==> config.mk <==
export PLATFORM = ihp-sg13g2
export DESIGN_NAME = ctrl_pipe
export DESIGN_NICKNAME = d
export VERILOG_FILES = /design/src/rtl/ctrl_pipe_pkg.sv /design/src/rtl/ctrl_pipe_stage.sv /design/src/rtl/ctrl_pipe.sv
export SDC_FILE = /design/constraint.sdc
export NUM_CORES = 1
export LEC_CHECK = 0
export ABC_AREA = 1
export BUFFER_PORTS_ARGS = -buffer_cell sg13g2_buf_1
export CAP_MARGIN = 20
export CORE_MARGIN = 24
export CORE_UTILIZATION = 45
export CTS_CLUSTER_SIZE = 5
export DETAILED_ROUTE_END_ITERATION = 16
export PLACE_DENSITY = 0.7
export SLEW_MARGIN = 25
export SYNTH_ARGS = -nofsm -noshare
export SYNTH_HDL_FRONTEND = slang
export SYNTH_HIERARCHICAL = 1
export SYNTH_SLANG_ARGS = --single-unit
export TNS_END_PERCENT = 20
==> constraint.sdc <==
create_clock -name clk -period 1.05 [get_ports clk]
set_input_delay 0.0525 -clock clk [delete_from_list [all_inputs] [get_ports clk]]
set_output_delay 0.0525 -clock clk [all_outputs]
set_load 0.1 [all_outputs]
==> src/rtl/ctrl_pipe_pkg.sv <==
// rtl/ctrl_pipe_pkg.sv - control word layout, NOP constant and pack/unpack helpers
package ctrl_pipe_pkg;

  localparam int CW_WIDTH_DEF = 19;

  localparam int W_PC_SEL     = 1;
  localparam int W_REG_WEN    = 1;
  localparam int W_A_SEL      = 1;
  localparam int W_B_SEL      = 1;
  localparam int W_MEM_RW     = 1;
  localparam int W_DATA_R_SEL = 3;
  localparam int W_IMM_SEL    = 3;
  localparam int W_DATA_W_SEL = 2;
  localparam int W_WB_SEL     = 2;
  localparam int W_ALU_SEL    = 4;

  // Field LSB positions; PCSel sits at the MSB.
  localparam int O_ALU_SEL    = 0;
  localparam int O_WB_SEL     = O_ALU_SEL + W_ALU_SEL;
  localparam int O_DATA_W_SEL = O_WB_SEL + W_WB_SEL;
  localparam int O_IMM_SEL    = O_DATA_W_SEL + W_DATA_W_SEL;
  localparam int O_DATA_R_SEL = O_IMM_SEL + W_IMM_SEL;
  localparam int O_MEM_RW     = O_DATA_R_SEL + W_DATA_R_SEL;
  localparam int O_B_SEL      = O_MEM_RW + W_MEM_RW;
  localparam int O_A_SEL      = O_B_SEL + W_B_SEL;
  localparam int O_REG_WEN    = O_A_SEL + W_A_SEL;
  localparam int O_PC_SEL     = O_REG_WEN + W_REG_WEN;

  localparam logic [CW_WIDTH_DEF-1:0] CTRL_NOP = '0;

  typedef struct packed {
    logic                    pc_sel;
    logic                    reg_wen;
    logic                    a_sel;
    logic                    b_sel;
    logic                    mem_rw;
    logic [W_DATA_R_SEL-1:0] data_r_sel;
    logic [W_IMM_SEL-1:0]    imm_sel;
    logic [W_DATA_W_SEL-1:0] data_w_sel;
    logic [W_WB_SEL-1:0]     wb_sel;
    logic [W_ALU_SEL-1:0]    alu_sel;
  } ctrl_t;

  function automatic logic [CW_WIDTH_DEF-1:0] ctrl_pack(input ctrl_t c);
    logic [CW_WIDTH_DEF-1:0] w;
    w = '0;
    w[O_PC_SEL]                              = c.pc_sel;
    w[O_REG_WEN]                             = c.reg_wen;
    w[O_A_SEL]                               = c.a_sel;
    w[O_B_SEL]                               = c.b_sel;
    w[O_MEM_RW]                              = c.mem_rw;
    w[O_DATA_R_SEL +: W_DATA_R_SEL]          = c.data_r_sel;
    w[O_IMM_SEL +: W_IMM_SEL]                = c.imm_sel;
    w[O_DATA_W_SEL +: W_DATA_W_SEL]          = c.data_w_sel;
    w[O_WB_SEL +: W_WB_SEL]                  = c.wb_sel;
    w[O_ALU_SEL +: W_ALU_SEL]                = c.alu_sel;
    return w;
  endfunction

  function automatic ctrl_t ctrl_unpack(input logic [CW_WIDTH_DEF-1:0] w);
    ctrl_t c;
    c.pc_sel     = w[O_PC_SEL];
    c.reg_wen    = w[O_REG_WEN];
    c.a_sel      = w[O_A_SEL];
    c.b_sel      = w[O_B_SEL];
    c.mem_rw     = w[O_MEM_RW];
    c.data_r_sel = w[O_DATA_R_SEL +: W_DATA_R_SEL];
    c.imm_sel    = w[O_IMM_SEL +: W_IMM_SEL];
    c.data_w_sel = w[O_DATA_W_SEL +: W_DATA_W_SEL];
    c.wb_sel     = w[O_WB_SEL +: W_WB_SEL];
    c.alu_sel    = w[O_ALU_SEL +: W_ALU_SEL];
    return c;
  endfunction

endpackage

==> src/rtl/ctrl_pipe_stage.sv <==
// rtl/ctrl_pipe_stage.sv - one elastic stage: valid bit, data register, optional parity bit
// Optional parity storage: CTRL_PIPE_PARITY_EN
module ctrl_pipe_stage
  import ctrl_pipe_pkg::*;
#(
  parameter int                  CW_WIDTH = CW_WIDTH_DEF,
  parameter logic [CW_WIDTH-1:0] NOP_WORD = '0
) (
  input  logic                clk,
  input  logic                rst_n,
  input  logic                load_i,
  input  logic                clear_i,
  input  logic                valid_i,
  input  logic [CW_WIDTH-1:0] data_i,
`ifdef CTRL_PIPE_PARITY_EN
  input  logic                par_i,
  output logic                par_o,
`endif
  output logic                valid_o,
  output logic [CW_WIDTH-1:0] data_o
);

  logic                valid_q;
  logic [CW_WIDTH-1:0] data_q;

  always_ff @(posedge clk or negedge rst_n) begin
    if (!rst_n) begin
      valid_q <= 1'b0;
    end else if (clear_i) begin
      valid_q <= 1'b0;
    end else if (load_i) begin
      valid_q <= valid_i;
    end
  end

  // Data only captures real words; a clear leaves it stale, the top masks it.
  always_ff @(posedge clk or negedge rst_n) begin
    if (!rst_n) begin
      data_q <= NOP_WORD;
    end else if (load_i && valid_i) begin
      data_q <= data_i;
    end
  end

`ifdef CTRL_PIPE_PARITY_EN
  logic par_q;

  always_ff @(posedge clk or negedge rst_n) begin
    if (!rst_n) begin
      par_q <= 1'b0;
    end else if (load_i && valid_i) begin
      par_q <= par_i;
    end
  end

  assign par_o = par_q;
`endif

  assign valid_o = valid_q;
  assign data_o  = data_q;

endmodule

==> src/rtl/ctrl_pipe.sv <==
// rtl/ctrl_pipe.sv - DEPTH-stage elastic control-word pipeline with flush and occupancy
// Optional parity protection and sticky parity_err port: CTRL_PIPE_PARITY_EN
module ctrl_pipe
  import ctrl_pipe_pkg::*;
#(
  parameter int                  CW_WIDTH = CW_WIDTH_DEF,
  parameter int                  DEPTH    = 2,
  parameter logic [CW_WIDTH-1:0] NOP_WORD = CW_WIDTH'(CTRL_NOP)
) (
  input  logic                         clk,
  input  logic                         rst_n,
  input  logic                         flush,
  input  logic                         in_valid,
  output logic                         in_ready,
  input  logic [CW_WIDTH-1:0]          in_ctrl,
  output logic                         out_valid,
  input  logic                         out_ready,
  output logic [CW_WIDTH-1:0]          out_ctrl,
  output logic [$clog2(DEPTH+1)-1:0]   occupancy
`ifdef CTRL_PIPE_PARITY_EN
  ,
  output logic                         parity_err
`endif
);

  localparam int OW = $clog2(DEPTH+1);

  logic [DEPTH-1:0]    stage_valid;
  logic [CW_WIDTH-1:0] stage_data [DEPTH];
  logic [DEPTH-1:0]    move;
  logic [DEPTH-1:0]    load_en;
  logic                accept;
  logic                consume;
  logic [OW-1:0]       occ_q;
  logic [OW-1:0]       occ_d;

  // Walk from the output backwards: a stage can take a word if it is empty or its word leaves.
  always_comb begin
    logic take;
    take    = out_ready;
    move    = '0;
    load_en = '0;
    for (int i = DEPTH-1; i >= 0; i--) begin
      move[i]    = stage_valid[i] & take;
      load_en[i] = ~stage_valid[i] | move[i];
      take       = load_en[i];
    end
  end

  assign in_ready = ~flush & load_en[0];
  assign accept   = in_valid & in_ready;
  assign consume  = move[DEPTH-1];

`ifdef CTRL_PIPE_PARITY_EN
  logic [DEPTH-1:0] stage_par;
`endif

  for (genvar i = 0; i < DEPTH; i++) begin : g_stage
    logic                src_valid;
    logic [CW_WIDTH-1:0] src_data;
`ifdef CTRL_PIPE_PARITY_EN
    logic                src_par;
`endif
    if (i == 0) begin : g_head
      assign src_valid = accept;
      assign src_data  = in_ctrl;
`ifdef CTRL_PIPE_PARITY_EN
      assign src_par   = ^in_ctrl;
`endif
    end else begin : g_body
      assign src_valid = stage_valid[i-1];
      assign src_data  = stage_data[i-1];
`ifdef CTRL_PIPE_PARITY_EN
      assign src_par   = stage_par[i-1];
`endif
    end

    ctrl_pipe_stage #(
      .CW_WIDTH (CW_WIDTH),
      .NOP_WORD (NOP_WORD)
    ) u_stage (
      .clk     (clk),
      .rst_n   (rst_n),
      .load_i  (load_en[i]),
      .clear_i (flush),
      .valid_i (src_valid),
      .data_i  (src_data),
`ifdef CTRL_PIPE_PARITY_EN
      .par_i   (src_par),
      .par_o   (stage_par[i]),
`endif
      .valid_o (stage_valid[i]),
      .data_o  (stage_data[i])
    );
  end

  always_comb begin
    occ_d = occ_q;
    if (flush) begin
      occ_d = '0;
    end else if (accept && !consume) begin
      occ_d = occ_q + OW'(1);
    end else if (consume && !accept) begin
      occ_d = occ_q - OW'(1);
    end
  end

  always_ff @(posedge clk or negedge rst_n) begin
    if (!rst_n) begin
      occ_q <= '0;
    end else begin
      occ_q <= occ_d;
    end
  end

`ifdef CTRL_PIPE_PARITY_EN
  logic par_err_q;

  always_ff @(posedge clk or negedge rst_n) begin
    if (!rst_n) begin
      par_err_q <= 1'b0;
    end else if (flush) begin
      par_err_q <= 1'b0;
    end else if (stage_valid[DEPTH-1] && ((^stage_data[DEPTH-1]) != stage_par[DEPTH-1])) begin
      par_err_q <= 1'b1;
    end
  end

  assign parity_err = par_err_q;
`endif

  assign out_valid = stage_valid[DEPTH-1];
  assign out_ctrl  = stage_valid[DEPTH-1] ? stage_data[DEPTH-1] : NOP_WORD;
  assign occupancy = occ_q;

endmodule

== After elaboration in Yosys (flattened, before gate mapping) ==
Index checks and enable logic that the tools add are counted.
Storage, ports and cells
  word-level logic and storage cells: 33
  output and inout port bits: 23
  bits of input ports: 24
  register bits: 42
Cells by class
  reductions and logical operators: 9
  $add $sub $neg: 2
  muxes and demuxes: 8
  bitwise gates (word level): 9
Operators by type and width (number)
  19-bit 2-to-1 mux: 1
  2-bit 2-to-1 mux: 3
  1-bit bitwise AND: 4
  1-bit logical AND: 4
  1-bit 2-to-1 mux: 4
  2-bit nonzero test: 2
  1-bit inverter: 3
  3-bit nonzero test: 1
  2-bit by 1-bit adder with 2-bit output, second input constant: 1
  1-bit logical NOT: 2
  1-bit bitwise OR: 2
  2-bit by 1-bit subtractor with 2-bit output, second input constant: 1

== Depth between registers and ports, before layout ==
Gate-level depths: netlist (run 1).
  depth in word-level cells: 11
  mapped depth: 8
  gate-level depth less buffers: 7

== By module ==
Netlist (run 1), hierarchy kept.
Modules (own cells, without submodules)
  ctrl_pipe_stage: cells each 88, area each 1607.6 µm², sequential area each 979.8 µm², times used 2
  ctrl_pipe: cells each 63, area each 540.7 µm², sequential area each 98.0 µm², times used 1

== Worst setup path before layout (run 1) ==
Ideal clock, no wire load.
  path type: register to register
  from: reg g_stage[1].u_stage.valid_q
  to: reg g_stage[0].u_stage.data_q[10]
  path buffers: 1
  arrival time: 1.243 ns
  library setup time: 0.118 ns
  required time: 0.932 ns
  cell stages (with the launch flop): 8
  period minus slack after synthesis: 1.361 ns
  slack: -0.311 ns
  cells stage by stage: dfrbpq_1 nand3_1 nand3_1 inv_1 nand2_2 buf_8 nand2_2 nand2_2
On the way
  word-level cells in the longest chain between the ends: 7
  elaborated cells between the ends (all ways): 8
  classes of those cells: bitwise: 7; reduce/logical: 1
RTL lines
  from (decl): RTL line ctrl_pipe_stage.sv:23  | logic valid_q;
  from (signal assigned): RTL line ctrl_pipe_stage.sv:32  | valid_q <= valid_i;
  1-bit bitwise AND or 1-bit inverter (tied branches): RTL line ctrl_pipe.sv:44, ctrl_pipe.sv:45
  1-bit bitwise OR *: RTL line ctrl_pipe.sv:45  | load_en[i] = ~stage_valid[i] | move[i];
  1-bit bitwise AND *: RTL line ctrl_pipe.sv:44  | move[i] = stage_valid[i] & take;
  1-bit bitwise OR *: RTL line ctrl_pipe.sv:45
  via load_en[0]: RTL line ctrl_pipe.sv:31  | logic [DEPTH-1:0] load_en;
  1-bit bitwise AND *: RTL line ctrl_pipe.sv:50  | assign in_ready = ~flush & load_en[0];
  1-bit bitwise AND *: RTL line ctrl_pipe.sv:51  | assign accept = in_valid & in_ready;
  via accept: RTL line ctrl_pipe.sv:32  | logic accept;
  1-bit logical AND *: RTL line ctrl_pipe_stage.sv:40  | end else if (load_i && valid_i) begin
  to (signal assigned): RTL line ctrl_pipe_stage.sv:41  | data_q <= data_i;
  to (decl): RTL line ctrl_pipe_stage.sv:24  | logic [CW_WIDTH-1:0] data_q;
Mark *: on every way through the listed nets, which the timed path passes. The rest lies on a longest branch.
A chain may end at the register's enable or synchronous reset.

== Worst setup path after layout (run 1) ==
  from: reg g_stage[1].u_stage.valid_q
  to: out in_ready
On the way
  word-level cells in the longest chain between the ends: 5
  elaborated cells between the ends (all ways): 6
  classes of those cells: bitwise: 6
RTL lines
  1-bit bitwise AND or 1-bit inverter (tied branches): RTL line ctrl_pipe.sv:44, ctrl_pipe.sv:45
  1-bit bitwise OR *: RTL line ctrl_pipe.sv:45
  1-bit bitwise AND *: RTL line ctrl_pipe.sv:44
  1-bit bitwise OR *: RTL line ctrl_pipe.sv:45
  via load_en[0]: RTL line ctrl_pipe.sv:31
  1-bit bitwise AND *: RTL line ctrl_pipe.sv:50
  to (decl): RTL line ctrl_pipe.sv:14  | output logic in_ready,
Marks and branches as above.

==> results.ini, run 1 <==
[route]
routed_wl_um=6840
vias_per_cell=5.04
drt-pass1-iter-count=4
routed-wl-metal4_um=20
drt_iter0_drc=114
wl_per_cell_um=20.5
drtAntennaViolNets=0
drc=0
vias=1678
wl_metal2_um=3930
metal3_length_um=2890

[worst_setup_path]
crit_required_ps=1000
crit_path_start_kind=flop
critPathMaxFanout=8
worstSetupEndpointType=primary output
r2r-end=g_stage[0].u_stage/data_o[2]$_DFFE_PN0P_
critPathKind=flop to primary output
rr_startpoint=g_stage[1].u_stage/valid_o$_DFFE_PN0P_
cp_data_arrival_time_ps=930
ff2ff_path_depth=7
reg2reg_setup_slack_ps=100

[min_path]
holdCritStartpoint=in_ctrl[4]
hp-class=input pin to flop
holdPathStages=3
worstHoldEndpoint=g_stage[0].u_stage/data_o[4]$_DFFE_PN0P_

[synth]
avgSynthCellArea_um2=15.7
ys_seq_area_frac=0.548
yosys_warnings=5
synthCells=239
yosysUniqueCellTypes=15
syn_area_mm2=0.00376
synthesis.nets=263
synth_seq_cells=42

[floorplanning]
dieArea_mm2=0.0194
io_pins=47
die_x_um=139
initial_core_util=0.474
tap_cells=0
rows=23
coreArea_mm2=0.00793
die_y_um=139

[sta]
fmaxAchievable_mhz=1020
period_share=0.938
worst_pin_slew_ps=232
skew_ps=3.75
fin_crit_ps=985
drv_fanout=0
setup_violations=0
hold_ws_ps=0.782
setup_ws_ps=65.2
rsz0062_at_grt=yes
final_max_slew_viol_count=0
finalHoldViolations=0
slew_headroom=0.907

[clocking]
htree_levels=3
clockBufferDepth=2
cts_made_buffers=9
clock_sinks=42
cts.clk_slew.worst_paths_ps=40
clock-root-buffer=buf_4
cts_tree=built
clkLatencyLatePin_ps=230

[final_layout]
layout_commonest_cell=nand2_1
layout-drive-gt1-share=0.267
post-route-util=0.626
design_area_mm2=0.00496
nets=352
diodes=0
fillers=400
final_cell_mix=68 x nand2_1, 42 x nand3_1, 42 x nand2_2
area_delta_synth_final_pct=32.1

[place]
place_area_mm2=0.00441
hpwl_um=5190
gp_congestion=0.477
io_buffers=46
place_ws_ps=77.4

[grt]
track_usage=0.0507
grt_overflow=0
grt_start_max_net_pins=9
grt_antenna_before_repair=0
grt_first_pass_wirelength_um=11000
grt_pass1_vias=1847

[job]
drv_cap=0

[power]
p_seq_frac=0.678
p_comb_frac=0.134
p_leak_nw=227
powerDensity_mw_per_mm2=764
switching_share=0.200
irDropWorstVdd_uv=9940
power.internal_mw=3.03
clockPowerShare=0.189
power_switching_uw=759

[outcome]
status=completed

repair_timing:
item | 4_1_cts | 5_1_grt
pin swaps | 0 | 1
setup buffers | 0 | 0
hold buffers | 14 | 1
gates resized for setup | 9 | 14
endpoints found under the setup margin | 17 | 22
cloned | 0 | 0
endpoints found under the hold margin | 14 | 1
per-stage QoR:
stage                     instances  setup TNS, ps  power, mW
final                           333              0       3.79
after CTS                       332              0       3.80
after floorplan                 239          -1280       2.91
after global placement          302              0       3.04
after detailed placement        302              0       3.05
after global routing            333          -13.4       3.94
synthesized netlist by cell type (all sizes together):
library cell	count	area [µm²]
nand2	110	951
dfrbpq	42	2060
nand3	42	381
inv	24	136
buf	12	134
and2	2	18.1
nor2	2	14.5
xnor2	2	29.0
a21oi	1	14.5
nand2b	1	9.07
nand4	1	10.9
logic make-up (layout without fill, tap and decap cells):
family | count (synthesis) | after routing | synth area share
buffers and inverters | 36 | 130 | 0.0720
AND/OR/NAND/NOR | 158 | 158 | 0.369
AO/OA/AOI/OAI | 1 | 1 | 0.00386
flip-flops | 42 | 42 | 0.548
XOR/XNOR | 2 | 2 | 0.00773
routing by layer:
layer,track usage,share of wire,up-vias
Metal3,0.0791,0.42,8
Metal4,0,0.0029,0
Metal2,0.129,0.57,717
Metal1,-,-,953
Metal5,0,0,-
sequential cells by signal (all words and copies together) (netlist names):
| signal | flops |
|---|---|
| g_stage.u_stage/data_o | 38 |
| g_stage.u_stage/valid_o | 2 |
| occupancy | 2 |
critical path: stages, from the launching register on:
cell and delay [ps]:
dfrbpq_2 210, nand3_1 90, buf_2 120, buf_8 90, and2_1 80, buf_8 110
how the worst max path moves through the flow:
stage	start	endpoint	cells past startpoint
after floorplan	g_stage[1].u_stage/valid_o$_DFFE_PN0P_	g_stage[0].u_stage/data_o[10]$_DFFE_PN0P_	7
after global placement	g_stage[1].u_stage/valid_o$_DFFE_PN0P_	out_ctrl[10]	5
after detailed placement	g_stage[1].u_stage/valid_o$_DFFE_PN0P_	out_ctrl[12]	5
after CTS	g_stage[1].u_stage/valid_o$_DFFE_PN0P_	out_ctrl[17]	5
after global routing	g_stage[1].u_stage/valid_o$_DFFE_PN0P_	in_ready	5
final	g_stage[1].u_stage/valid_o$_DFFE_PN0P_	in_ready	5
power groups by stage:
stage	logic, mW	clock network, mW	registers, mW
floorplan	0.277	0	2.63
global placement	0.455	0	2.58
detailed placement	0.465	0	2.59
CTS	0.499	0.734	2.57
global route	0.554	0.799	2.58
finish	0.506	0.715	2.57
final cells by class:
type                    count  area [µm²]  share of cell area
flip-flops and latches     42        2060               0.415
clock inverters             6        32.7             0.00658
multi-input cells         161        1430               0.288
repair buffers             90        1170               0.235
clock buffers              10         138              0.0278
inverters                  24         136              0.0274
Power figures use the tool's default switching activity.
==> run 2, diff against run 1 <==
CTS_BUF_LIST = sg13g2_buf_4 sg13g2_buf_8   (was unset)
==> run 2 against run 1 <==
Global-route usage stayed put. Non-clock buffer count rose by 1. Sequential power about the same. Highest routed layer unchanged. Final cell count grew 0.30%.
==> results.ini, run 2 (synthesis gave the netlist of run 1 again) <==
[floorplanning]
coreArea_mm2=0.00793  ; unchanged
tap_cells=0  ; unchanged
dieArea_mm2=0.0194  ; unchanged
initial_core_util=0.474  ; unchanged
rows=23  ; unchanged
io_pins=47  ; unchanged
die_y_um=139  ; unchanged
die_x_um=139  ; unchanged

[sta]
finalSetupTns_ps=0  ; unchanged
finalHoldViolations=0  ; unchanged
skew_ps=3.38  ; -0.376 ps
hold_ws_ps=7.04  ; +6.26 ps
rsz0062_at_grt=yes
slew_headroom=0.907  ; about the same
final_max_slew_viol_count=0  ; unchanged
fin_crit_ps=981  ; -4.30 ps
setup_violations=0  ; unchanged
worst_pin_slew_ps=232  ; -0.0572 ps
period_share=0.934  ; -0.00409
fmaxAchievable_mhz=1020  ; +0.44%
drv_fanout=0  ; unchanged

[grt]
grt_first_pass_wirelength_um=11000  ; unchanged
grt_antenna_before_repair=0  ; unchanged
grt_overflow=0  ; unchanged
track_usage=0.0507  ; unchanged
grt_pass1_vias=1847  ; unchanged
grt_start_max_net_pins=9  ; unchanged

[worst_setup_path]
crit_top_cell=buf_8
critPathKind=flop to primary output
crit_required_ps=1000  ; about the same
worstSetupEndpointType=primary output
worst_path_largest_cell_delay_ps=210  ; about the same
critPathMaxFanout=8  ; unchanged
cp_top_family=buffers and inverters
crit_path_start_kind=flop
cp_data_arrival_time_ps=930  ; about the same
cp_slowest_cell=dfrbpq_2
crit_buf_inv=3  ; unchanged
crit_path_cell_trace=nand3_1, buf_2, buf_8, and2_1, buf_8

[clocking]
post-cts-setup-buffers=0  ; unchanged
clock_sinks=42  ; unchanged
cts_made_buffers=9  ; unchanged
clockBufferDepth=2  ; unchanged
clkLatencyLatePin_ps=220  ; about the same
cts_tree=built
clock-root-buffer=buf_4
htree_levels=3  ; unchanged
cts.clk_slew.worst_paths_ps=40  ; about the same

[route]
routed_wl_um=6920  ; +1.2%
drt-pass1-iter-count=4  ; unchanged
drt_iter0_drc=99  ; -13%
drc=0  ; unchanged
vias=1701  ; +1.4%
drtAntennaViolNets=0  ; unchanged
vias_per_cell=5.09  ; +1.1%
wl_per_cell_um=20.7  ; +0.87%

[final_layout]
layout-drive-gt1-share=0.266  ; -0.000800
area_delta_synth_final_pct=32.5
finalNonFillerCells=334  ; +0.30%
regArea_mm2=0.00206  ; unchanged
largest_reg_flops=38  ; unchanged
diodes=0  ; unchanged
post-route-util=0.627  ; +0.00183
nets=353  ; +0.28%
multi_input_area_mm2=0.00143  ; unchanged
final_cell_mix=68 x nand2_1, 42 x nand3_1, 42 x nand2_2
layout_commonest_cell=nand2_1
fillers=396  ; -1.0%

[power]
powerDensity_mw_per_mm2=760  ; -0.49%
p_leak_nw=227  ; about the same
report.power.total_mw=3.78  ; -0.20%
irDropWorstVdd_uv=9920  ; -0.16%

[place]
dp.cells=302  ; unchanged
hpwl_um=5190  ; unchanged
io_buffers=46  ; unchanged
gp_congestion=0.477  ; unchanged

[job]
drv_cap=0  ; unchanged

[min_path]
hp-class=input pin to flop

[outcome]
status=completed

[run 2: final timing paths]
path                                                          start                                   endpoint  slack (ps)  cells past startpoint
max in group asynchronous                                     rst_n   g_stage[0].u_stage/data_o[3]$_DFFE_PN0P_         590                      2
setup / recovery             g_stage[1].u_stage/valid_o$_DFFE_PN0P_                                   in_ready          70                      5
min in group asynchronous                                     rst_n  g_stage[1].u_stage/data_o[17]$_DFFE_PN0P_         160                      1
setup reg to reg             g_stage[1].u_stage/valid_o$_DFFE_PN0P_   g_stage[0].u_stage/data_o[2]$_DFFE_PN0P_         100                      7
hold / removal                                           in_ctrl[4]   g_stage[0].u_stage/data_o[4]$_DFFE_PN0P_           7                      3
hold reg to reg            g_stage[1].u_stage/data_o[5]$_DFFE_PN0P_   g_stage[1].u_stage/data_o[5]$_DFFE_PN0P_         290                      2
[run 2: timing repair]
item / in CTS / in global routing
hold buffers: 14 / 2
resized for setup: 9 / 14
endpoints found under the hold margin: 14 / 2
setup endpoints to repair: 17 / 20
gates cloned: 0 / 0
pin swaps: 0 / 1
[run 2: metrics by stage]
stage,area (µm²),worst slack [ps]
3_3_place_gp,4410,135
6_report,4980,69.5
4_1_cts,4840,0.543
5_1_grt,4980,-12.3
2_1_floorplan,3760,-93.6
3_5_place_dp,4410,77.4
[run 2: power by group]
| group | switching, mW | internal (mW) |
|---|---|---|
| Sequential | 0.0959 | 2.47 |
| Clock | 0.369 | 0.335 |
| Combinational | 0.292 | 0.217 |
[run 2: final cells by class]
type	count	share of cell area
Sequential cell	42	0.414
Multi-Input combinational cell	161	0.287
Timing Repair Buffer	91	0.238
Inverter	24	0.0274
Clock buffer	9	0.0263
Clock inverter	7	0.00766
[run 2: per-layer routing]
layer / vias up / routed length [µm] / track usage
Metal5: - / 0 / 0
Metal4: 0 / 97 / 0
Metal3: 18 / 2920 / 0.0791
Metal2: 726 / 3900 / 0.129
Metal1: 957 / - / -
[run 2: worst min-delay path, stage by stage]
cell     delay, ps
buf_1           60
nand3_1         50
nand2_1         40
==> run 3, diff against run 2 <==
ABC_AREA = unset   (was 1)
PLACE_DENSITY = 0.71   (was 0.7)
==> run 3 against run 2 <==
Critical path depth down 1. Die area is 7.8% lower. Total power rose by 2.5%. Synthesized cell count decreased by 44%. Clock skew is 3.7 ps higher. Clock-buffer cell count unchanged. First-iteration DRC count fell by 58%. Critical path type unchanged.
==> results.ini, run 3 <==
[outcome]
status=completed

[worst_setup_path]
critPathKind=flop to primary output
crit_path_start_kind=flop
cp_data_arrival_time_ps=960  ; +30 ps
crit_required_ps=1000  ; about the same
worst_path_largest_cell_delay_ps=230  ; +20 ps
crit_path_cell_trace=nand3b_1, buf_2, and2_1, buf_8
crit_cells=4  ; -1
rr_startpoint=g_stage[0].u_stage/valid_o$_DFFE_PN0P_
r2r-end=g_stage[0].u_stage/data_o[16]$_DFFE_PN0P_
crit_buf_inv=2  ; -1
cp_slowest_cell=dfrbpq_1
worstSetupEndpointType=primary output
reg2reg_setup_slack_ps=40  ; -60 ps
critPathMaxFanout=4  ; -4
cp_top_family=simple AND/OR/NAND/NOR gates
ff2ff_path_depth=5  ; -2

[sta]
setup_ws_ps=34.2  ; -35.3 ps
finalHoldViolations=0  ; unchanged
setup_violations=0  ; unchanged
skew_ps=7.05  ; +3.67 ps
finalSetupTns_ps=0  ; unchanged
fin_crit_ps=1020  ; +35.3 ps
period_share=0.967  ; +0.0336
fmaxAchievable_mhz=984  ; -3.5%
worst_pin_slew_ps=232  ; -0.714 ps
final_max_slew_viol_count=0  ; unchanged
slew_headroom=0.908  ; about the same
drv_fanout=0  ; unchanged

[power]
p_leak_nw=215  ; -5.0%
report.power.total_mw=3.88  ; +2.5%
irDropWorstVdd_uv=11700  ; +18%
powerDensity_mw_per_mm2=911  ; +20%

[synth]
ys_top_cells_by_count=42 x dfrbpq_1, 39 x mux2_1, 21 x and2_1
yosysUniqueCellTypes=21  ; +6
synthCells=133  ; -44%
netlist.area_leader.share=0.621  ; +0.0732
avgSynthCellArea_um2=24.9  ; +59%
synth_area_leaders=dfrbpq_1 62%, mux2_1 21%, and2_1 5.8%, buf_8 2.8%, nand2b_1 0.82%
synth_seq_cells=42  ; unchanged
yosys_warnings=5  ; unchanged
syn_area_mm2=0.00331  ; -12%
synth_largest_area_cell=dfrbpq_1
synthesis.nets=157  ; -40%
synth.most_common_cell=dfrbpq_1
ys_seq_area_frac=0.621  ; +0.0732
synthFlopType=dfrbpq_1

[route]
vias=1217  ; -28%
drtAntennaViolNets=0  ; unchanged
drc=0  ; unchanged
wl_per_cell_um=30.2  ; +46%
drt_iter0_drc=42  ; -58%
routed_wl_um=6410  ; -7.3%
vias_per_cell=5.74  ; +13%
drt-pass1-iter-count=3  ; -1

[grt]
grt_antenna_before_repair=0  ; unchanged
track_usage=0.0496  ; -0.00114
grt_first_pass_wirelength_um=9610  ; -12%
grt_overflow=0  ; unchanged
grt_pass1_vias=1349  ; -27%
grt_start_max_net_pins=9  ; unchanged

[clocking]
cts.clk_slew.worst_paths_ps=50  ; about the same
clock-root-buffer=buf_4
cts_made_buffers=9  ; unchanged
cts_tree=built
clockBufferDepth=2  ; unchanged
clkLatencyLatePin_ps=230  ; about the same
clock_sinks=42  ; unchanged
htree_levels=3  ; unchanged

[floorplanning]
tap_cells=0  ; unchanged
die_x_um=134  ; -4.0%
die_y_um=134  ; -4.0%
io_pins=47  ; unchanged
initial_core_util=0.466  ; -0.00739
dieArea_mm2=0.0179  ; -7.8%
rows=22  ; -4.3%
coreArea_mm2=0.00711  ; -10%

[final_layout]
largest_reg_flops=38  ; unchanged
finalNonFillerCells=212  ; -37%
layout_commonest_cell=dfrbpq_1
diodes=0  ; unchanged
layout-drive-gt1-share=0.222  ; -0.0448
final_cell_mix=41 x dfrbpq_1, 39 x mux2_1, 32 x buf_1
area_delta_synth_final_pct=28.4
nets=231  ; -35%

[min_path]
worstHoldEndpoint=g_stage[0].u_stage/data_o[4]$_DFFE_PN0P_
hp-class=input pin to flop
holdCritStartpoint=in_ctrl[4]
holdPathStages=2  ; -1

[place]
dp.cells=190  ; -37%
hpwl_um=4880  ; -6.1%
place_ws_ps=16.3  ; -61.0 ps
gp_congestion=0.545  ; +14%
io_buffers=46  ; unchanged

[job]
drv_cap=0  ; unchanged

==> run 3: cell families (layout without fill, tap and decap cells) <==
| family | count (synthesis) | count (layout) | share of synthesized area |
|---|---|---|---|
| muxes | 39 | 39 | 0.214 |
| DFF | 42 | 42 | 0.621 |
| AOI/OAI and AO/OA | 4 | 4 | 0.0110 |
| buffers and inverters | 8 | 87 | 0.0361 |
| and+or+nand+nor | 39 | 39 | 0.114 |
| xor gates and xnor gates | 1 | 1 | 0.00438 |
==> run 3: final cells by class <==
cell class / count / area, µm²
multi-input cells: 83 / 1140
inverters: 2 / 10.9
repair buffers: 69 / 880
flip-flops and latches: 42 / 2060
fillers: 345 / 2850
clock buffers: 9 / 131
clock inverters: 7 / 38.1
==> run 3: worst max-delay path by stage <==
stage | to | startpoint
6_report | in_ready | g_stage[0].u_stage/valid_o$_DFFE_PN0P_
5_1_grt | in_ready | g_stage[0].u_stage/valid_o$_DFFE_PN0P_
4_1_cts | g_stage[0].u_stage/data_o[9]$_DFFE_PN0P_ | g_stage[1].u_stage/valid_o$_DFFE_PN0P_
3_5_place_dp | g_stage[0].u_stage/data_o[18]$_DFFE_PN0P_ | g_stage[1].u_stage/valid_o$_DFFE_PN0P_
3_3_place_gp | g_stage[0].u_stage/data_o[14]$_DFFE_PN0P_ | g_stage[1].u_stage/valid_o$_DFFE_PN0P_
2_1_floorplan | g_stage[0].u_stage/data_o[0]$_DFFE_PN0P_ | g_stage[1].u_stage/valid_o$_DFFE_PN0P_
==> run 3: repair_timing <==
| action | CTS | global route |
|---|---|---|
| endpoints found under the setup margin | 12 | 18 |
| endpoints found under the hold margin | 0 | 4 |
| cloned | 0 | 0 |
| gates resized for setup | 12 | 4 |
| hold buffers | 0 | 4 |
| setup buffers | 0 | 2 |
==> run 3: report_power, final <==
group,switching [mW],internal [mW]
logic,0.233,0.261
clock network,0.380,0.335
registers,0.112,2.55
total,0.725,3.15
==> run 3: metrics by stage <==
step / cell area [µm²] / hold WS (ps) / utilization
floorplan: 3310 / 105 / -
global placement: 3910 / 245 / 0.551
detailed placement: 3910 / 247 / 0.551
CTS: 4160 / 5.97 / 0.586
global route: 4250 / -3.95 / 0.599
finish: 4250 / 12.4 / 0.599
==> run 3: routing by layer <==
metal,wire length (µm),part of all wire,GRT usage
Metal5,0,0,0
Metal3,2600,0.41,0.0736
Metal2,3800,0.59,0.132
Metal4,11,0.0017,0
